<file path="src/rtl/padding_pkg.sv">
// Shared definitions for the padding address unit and its scan sequencers.
package padding_pkg;

  localparam int unsigned ADDR_W_DEF  = 64;
  localparam int unsigned COORD_W_DEF = 11;
  localparam int unsigned PAD_W_DEF   = 4;

  // realAddrEn encoding returned by the padding unit
  localparam logic [1:0] EN_FALSE = 2'd0;
  localparam logic [1:0] EN_PAD   = 2'd1;
  localparam logic [1:0] EN_FM    = 2'd2;

  typedef enum logic [1:0] {
    IDLE  = 2'd0,
    BUSY  = 2'd1,
    DRAIN = 2'd2
  } scanState_t;

endpackage

</file>
<file path="src/rtl/padding_scan_ctrl_raster_counter.sv">
// Raster-order (y outer, x inner) coordinate walker over a W x H extent.
module raster_counter #(
  parameter int unsigned COORD_W = 11
) (
  input  logic               clk,
  input  logic               rst,
  input  logic               load,
  input  logic [COORD_W:0]   extW,
  input  logic [COORD_W:0]   extH,
  input  logic               advance,
  output logic [COORD_W-1:0] x,
  output logic [COORD_W-1:0] y,
  output logic               atLast_c
);

  localparam int unsigned EW = COORD_W + 1;

  logic [COORD_W:0] wReg;
  logic [COORD_W:0] hReg;
  logic             xLast;
  logic             yLast;

  // extents reach 2^COORD_W, so compare one bit wider than the coordinates
  assign xLast    = (EW'(x) + EW'(1)) == wReg;
  assign yLast    = (EW'(y) + EW'(1)) == hReg;
  assign atLast_c = xLast & yLast;

  always_ff @(posedge clk) begin
    if (rst) begin
      wReg <= '0;
      hReg <= '0;
      x    <= '0;
      y    <= '0;
    end else if (load) begin
      wReg <= extW;
      hReg <= extH;
      x    <= '0;
      y    <= '0;
    end else if (advance) begin
      if (xLast) begin
        x <= '0;
        y <= yLast ? '0 : y + COORD_W'(1);
      end else begin
        x <= x + COORD_W'(1);
      end
    end
  end

endmodule

</file>
<file path="src/rtl/padding_scan_ctrl.sv">
// Walks the padded feature map, drives the padding unit and streams its
// results downstream through a one-entry valid/ready output register.
module padding_scan_ctrl
  import padding_pkg::*;
#(
  parameter int unsigned ADDR_W  = ADDR_W_DEF,
  parameter int unsigned COORD_W = COORD_W_DEF,
  parameter int unsigned PAD_W   = PAD_W_DEF
) (
  input  logic                 clk,
  input  logic                 rst,
  input  logic                 start,
  input  logic [ADDR_W-1:0]    cfgBaseAddr,
  input  logic [COORD_W-1:0]   cfgFmX,
  input  logic [COORD_W-1:0]   cfgFmY,
  input  logic [PAD_W-1:0]     cfgPadUp,
  input  logic [PAD_W-1:0]     cfgPadDown,
  input  logic [PAD_W-1:0]     cfgPadLeft,
  input  logic [PAD_W-1:0]     cfgPadRight,
  input  logic                 cfgSkipPad,
  output logic                 busy,
  output logic                 done,
  output logic                 cfgErr,
  output logic                 protoErr,
  output logic [COORD_W-1:0]   padX,
  output logic [COORD_W-1:0]   padY,
  output logic [ADDR_W-1:0]    padBaseAddr,
  output logic [COORD_W-1:0]   padFmX,
  output logic [COORD_W-1:0]   padFmY,
  output logic [PAD_W-1:0]     padUp,
  output logic [PAD_W-1:0]     padDown,
  output logic [PAD_W-1:0]     padLeft,
  output logic [PAD_W-1:0]     padRight,
  output logic                 padInReady,
  input  logic [ADDR_W-1:0]    padRealAddr,
  input  logic [1:0]           padRealAddrEn,
  input  logic                 padOutReady,
  output logic                 outValid,
  input  logic                 outReady,
  output logic [ADDR_W-1:0]    outAddr,
  output logic [1:0]           outAddrEn,
  output logic [COORD_W-1:0]   outX,
  output logic [COORD_W-1:0]   outY,
  output logic [2*COORD_W-1:0] beatCnt
);

  localparam int unsigned EXT_W = COORD_W + 2;
  localparam int unsigned CNT_W = 2 * COORD_W;
  localparam logic [EXT_W-1:0] EXT_MAX = EXT_W'(2 ** COORD_W);

  scanState_t state, nextState;

  logic [EXT_W-1:0]   extW;
  logic [EXT_W-1:0]   extH;
  logic               tooBig;
  logic               zeroExt;
  logic               startScan;
  logic               capture;
  logic               loadBeat;
  logic               protoHit;
  logic               doneNext;
  logic               cfgErrNext;
  logic               atLast;
  logic               skipPad;
  logic [COORD_W-1:0] curX;
  logic [COORD_W-1:0] curY;

  assign extW    = EXT_W'(cfgFmX) + EXT_W'(cfgPadLeft) + EXT_W'(cfgPadRight);
  assign extH    = EXT_W'(cfgFmY) + EXT_W'(cfgPadUp) + EXT_W'(cfgPadDown);
  assign tooBig  = (extW > EXT_MAX) || (extH > EXT_MAX);
  assign zeroExt = (extW == '0) || (extH == '0);

  raster_counter #(.COORD_W(COORD_W)) uCounter (
    .clk      (clk),
    .rst      (rst),
    .load     (startScan),
    .extW     ((COORD_W+1)'(extW)),
    .extH     ((COORD_W+1)'(extH)),
    .advance  (capture),
    .x        (curX),
    .y        (curY),
    .atLast_c (atLast)
  );

  assign padX = curX;
  assign padY = curY;

  always_ff @(posedge clk) begin
    if (rst) begin
      state      <= IDLE;
      busy       <= 1'b0;
      padInReady <= 1'b0;
      done       <= 1'b0;
      cfgErr     <= 1'b0;
    end else begin
      state      <= nextState;
      busy       <= nextState != IDLE;
      padInReady <= nextState == BUSY;
      done       <= doneNext;
      cfgErr     <= cfgErrNext;
    end
  end

  // A full output register blocks capture unless it drains this same cycle
  always_comb begin
    nextState  = state;
    doneNext   = 1'b0;
    cfgErrNext = 1'b0;
    startScan  = 1'b0;
    capture    = 1'b0;
    unique case (state)
      IDLE: begin
        if (start) begin
          if (tooBig) begin
            cfgErrNext = 1'b1;
          end else if (zeroExt) begin
            doneNext = 1'b1;
          end else begin
            startScan = 1'b1;
            nextState = BUSY;
          end
        end
      end
      BUSY: begin
        capture = padOutReady & (~outValid | outReady);
        if (capture && atLast) nextState = DRAIN;
      end
      DRAIN: begin
        if (!outValid || outReady) begin
          doneNext  = 1'b1;
          nextState = IDLE;
        end
      end
      default: nextState = IDLE;
    endcase
    loadBeat = capture & ((padRealAddrEn == EN_FM) | ((padRealAddrEn == EN_PAD) & ~skipPad));
    protoHit = capture & (padRealAddrEn == EN_FALSE);
  end

  always_ff @(posedge clk) begin
    if (rst) begin
      padBaseAddr <= '0;
      padFmX      <= '0;
      padFmY      <= '0;
      padUp       <= '0;
      padDown     <= '0;
      padLeft     <= '0;
      padRight    <= '0;
      skipPad     <= 1'b0;
      protoErr    <= 1'b0;
      beatCnt     <= '0;
      outValid    <= 1'b0;
      outAddr     <= '0;
      outAddrEn   <= '0;
      outX        <= '0;
      outY        <= '0;
    end else begin
      if (startScan) begin
        padBaseAddr <= cfgBaseAddr;
        padFmX      <= cfgFmX;
        padFmY      <= cfgFmY;
        padUp       <= cfgPadUp;
        padDown     <= cfgPadDown;
        padLeft     <= cfgPadLeft;
        padRight    <= cfgPadRight;
        skipPad     <= cfgSkipPad;
        protoErr    <= 1'b0;
        beatCnt     <= '0;
      end else begin
        if (protoHit) protoErr <= 1'b1;
        if (outValid && outReady) beatCnt <= beatCnt + CNT_W'(1);
      end
      if (loadBeat) begin
        outValid  <= 1'b1;
        outAddr   <= padRealAddr;
        outAddrEn <= padRealAddrEn;
        outX      <= curX;
        outY      <= curY;
      end else if (outReady) begin
        outValid <= 1'b0;
      end
    end
  end

endmodule

</file>
<file path="config.mk">
export PLATFORM = ihp-sg13g2
export DESIGN_NAME = padding_scan_ctrl
export DESIGN_NICKNAME = d
export VERILOG_FILES = /design/src/rtl/padding_pkg.sv /design/src/rtl/padding_scan_ctrl_raster_counter.sv /design/src/rtl/padding_scan_ctrl.sv
export SDC_FILE = /design/constraint.sdc
export NUM_CORES = 1
export LEC_CHECK = 0
export BUFFER_PORTS_ARGS = -buffer_cell sg13g2_buf_2
export CAP_MARGIN = 20
export CORE_ASPECT_RATIO = 0.75
export CORE_MARGIN = 24
export CORE_UTILIZATION = 35
export CTS_CLUSTER_SIZE = 7
export DETAILED_ROUTE_END_ITERATION = 8
export PLACE_DENSITY_LB_ADDON = 0.2
export SLEW_MARGIN = 20
export SYNTH_ARGS = -nofsm -noshare
export SYNTH_HDL_FRONTEND = slang
export SYNTH_SLANG_ARGS = --single-unit
</file>
<file path="constraint.sdc">
create_clock -name clk -period 2.85 [get_ports clk]
set_clock_uncertainty 0.15 [all_clocks]
set_input_delay 0.285 -clock clk [delete_from_list [all_inputs] [get_ports clk]]
set_output_delay 0.285 -clock clk [all_outputs]
set_load 0.02 [all_outputs]
</file>
==> flow_summary.yaml <==
route:
  drc: 0
  wl_per_cell_um: 28.1
  drt-total-wl_um: 66500
  dr.pass1.iters: 4
  ant_nets: 0
  dr.first_iter.drc_count: 601
  vias_per_cell: 5.53
  via_count: 13071
setup_path:
  cp.required_ps: 2830
  crit_arrival_ps: 2470
  critical_path_class: "in2reg"
  worstPathCellList: "buf_2, xnor2_1, xnor2_1, buf_1, nor2_2, o21ai_1, mux2_1, nor4_2, or2_1, and3_2, buf_8, buf_8, buf_1, buf_2, nand3_1, a21oi_1"
  crit_buf_inv: 6
  cp-start-kind: "primary input"
  cp_slowest_stage_delay_ps: 230
  crit_family: "buffers and inverters"
  critPathSlowestCell: "and3_2"
  path_max_fanout: 8
  end_kind: "register"
timing:
  hold_viol: 0
  fin_ws_ps: 367
  period_needed_ps: 2480
  setup_viol: 0
  maxSlewViolCount: 0
  fmax_ghz: 0.403
  rsz0062_at_grt: "false"
  max_slew_margin_pct: 86.1
  worstMarginPinSlew_ps: 348
  drv_fanout: 0
  setup-tns-final_ps: 0
  timing.final.crit_share_pct: 87.1
die:
  die_h_um: 283
  num_rows: 61
  initial_core_util_pct: 35.7
  core-area_um2: 72200
  ios: 414
  taps: 0
  die_w_um: 361
  dieArea_um2: 102000
clocking:
  cts_setup_buffers: 0
  path_clk_slew_ps: 20
  htree_levels: 3
  clock_tree.root_cell: "buf_16"
  cts_resized: 0
  clk_path_buf_depth: 3
  cts_buffers: 47
  cts_tree: "done"
  clk_latency_ps: 270
  hold_buffers: 16
  cts.sinks: 266
placed_design:
  hpwl_um: 54500
  place_congestion: 0.560
  portBuffers: 413
  dp_cells: 2298
  place_ws_ps: 67.4
synth:
  netlist_top_cells_area: "dfrbpq_1, a21oi_1, nand2_1, o21ai_1, nand3_1"
  synth_flop_cell: "dfrbpq_1"
  synth-seq-cells: 266
  yosysTopAreaCell: "dfrbpq_1"
  syn-cell-area_um2: 25800
  synth_top_area_share_pct: 50.6
  yosysWarningCount: 1
  post_synth_num_cell_types: 38
  synthTopCellsByCount: "dfrbpq_1, a21oi_1, nand2_1"
  netlist_instances: 1573
  avgSynthCellArea_um2: 16.4
  yosysMostFrequentCell: "dfrbpq_1"
  ys_seq_area_share_pct: 50.6
global_route:
  grt.total_usage_pct: 8.22
  grt_pass1_wl_um: 98200
  busiest_layer: "Metal2"
  grt_antenna_before_repair: 0
  grt_overflow_total: 0
  use_metal3_pct: 13.4
  first_global_vias: 13528
  metal4_usage_pct: 0.103
  grt_max_degree: 9
  use_metal2_pct: 20.0
cells_and_area:
  seqCellArea_um2: 13000
  multi_input_area_um2: 10700
  final_nets: 2538
  diodes: 0
  fillers: 4348
  area_delta_synth_final_pct: 31.5
  drive_gt1_share_pct: 23.5
  fin_cells: 2364
status:
  status: "finished clean"
run:
  max_cap_violations: 0
power_and_ir_drop:
  power_density_nw_per_um2: 292
  irDropWorstVdd_uv: 7580
  p_leak_nw: 2580
worst_hold_path:
  hp-class: "in2reg"
[routing by layer]
layer	up-vias	wire [um]
Metal5	-	5
Metal4	2	1090
Metal3	188	29600
Metal2	5941	35800
Metal1	6940	-
[stage by stage]
step                      total power [mW]  cell area (um2)  util, %  hold slack, ps
after global placement                6.19            31400     43.5             134
after global routing                  10.2            33900     47.0            1.80
after detailed placement              6.21            31400     43.5             139
after floorplan                       5.89            27700        -             128
after CTS                             9.97            33900     46.9           0.419
final                                 9.90            33900     47.0            39.3
[area by class of cell]
class                           count  area share, %
Multi-Input combinational cell   1123           31.7
Inverter                           28          0.450
Timing Repair Buffer              632           17.2
Tie cell                          266           5.70
Sequential cell                   266           38.5
Clock buffer                       49           6.56
[sequential cells by signal, indices dropped and copies added (netlist names)]
register / cells
outAddr: 64
padBaseAddr: 64
beatCnt: 22
uCounter.hReg: 12
uCounter.wReg: 12
outX: 11
outY: 11
padFmX: 11
padFmY: 11
uCounter.x: 11
uCounter.y: 11
padDown: 4
padLeft: 4
padRight: 4
padUp: 4
outAddrEn: 2
state: 2
busy: 1
cfgErr: 1
done: 1
outValid: 1
protoErr: 1
skipPad: 1
[where the power goes]
part | internal [mW] | switching, mW
Clock | 2.50 | 1.22
Sequential | 5.24 | 0.0566
Combinational | 0.365 | 0.518
Total | 8.11 | 1.80
[worst paths after layout]
| kind | from | to | slack (ps) | depth (start not counted) |
|---|---|---|---|---|
| worst max-delay path | cfgPadUp[2] | padBaseAddr[3] | 370 | 16 |
| worst min-delay path | cfgBaseAddr[10] | padBaseAddr[10] | 40 | 3 |
| worst max register to register | uCounter.x[2] | uCounter.y[4] | 420 | 11 |
| worst min register to register | outAddr[28] | outAddr[28] | 140 | 2 |
[cell usage in the layout (no fill, tap or decap), types with 17 or more instances in the layout]
cell,n
xor2_1,27
dlygate4sd3_1,17
nor2_2,36
buf_2,436
xnor2_1,48
nand2_1,214
nor2b_1,24
a22oi_1,18
buf_16,49
inv_1,28
dfrbpq_1,266
and2_1,18
nand3_1,133
a21oi_1,242
nor3_1,31
tiehi,266
buf_1,158
nor2_1,46
nand4_1,17
mux2_1,18
o21ai_1,156
[tightest hold or removal path: cells and delay by family]
kind,cells,cell delay (ps)
buffers and inverters,1,60
AND/OR/NAND/NOR,1,30
AO/OA/AOI/OAI,1,50
[kinds of logic after synthesis]
| kind of cell | count (synthesis) | share of synthesized area [%] |
|---|---|---|
| buffers and inverters | 183 | 7.80 |
| flip-flops | 266 | 50.6 |
| other | 1 | 0.0282 |
| XOR/XNOR | 75 | 4.22 |
| AND/OR/NAND/NOR | 588 | 20.0 |
| multiplexers | 18 | 1.27 |
| AO/OA/AOI/OAI | 442 | 16.1 |
No activity file was read; power rests on OpenSTA's default activity.
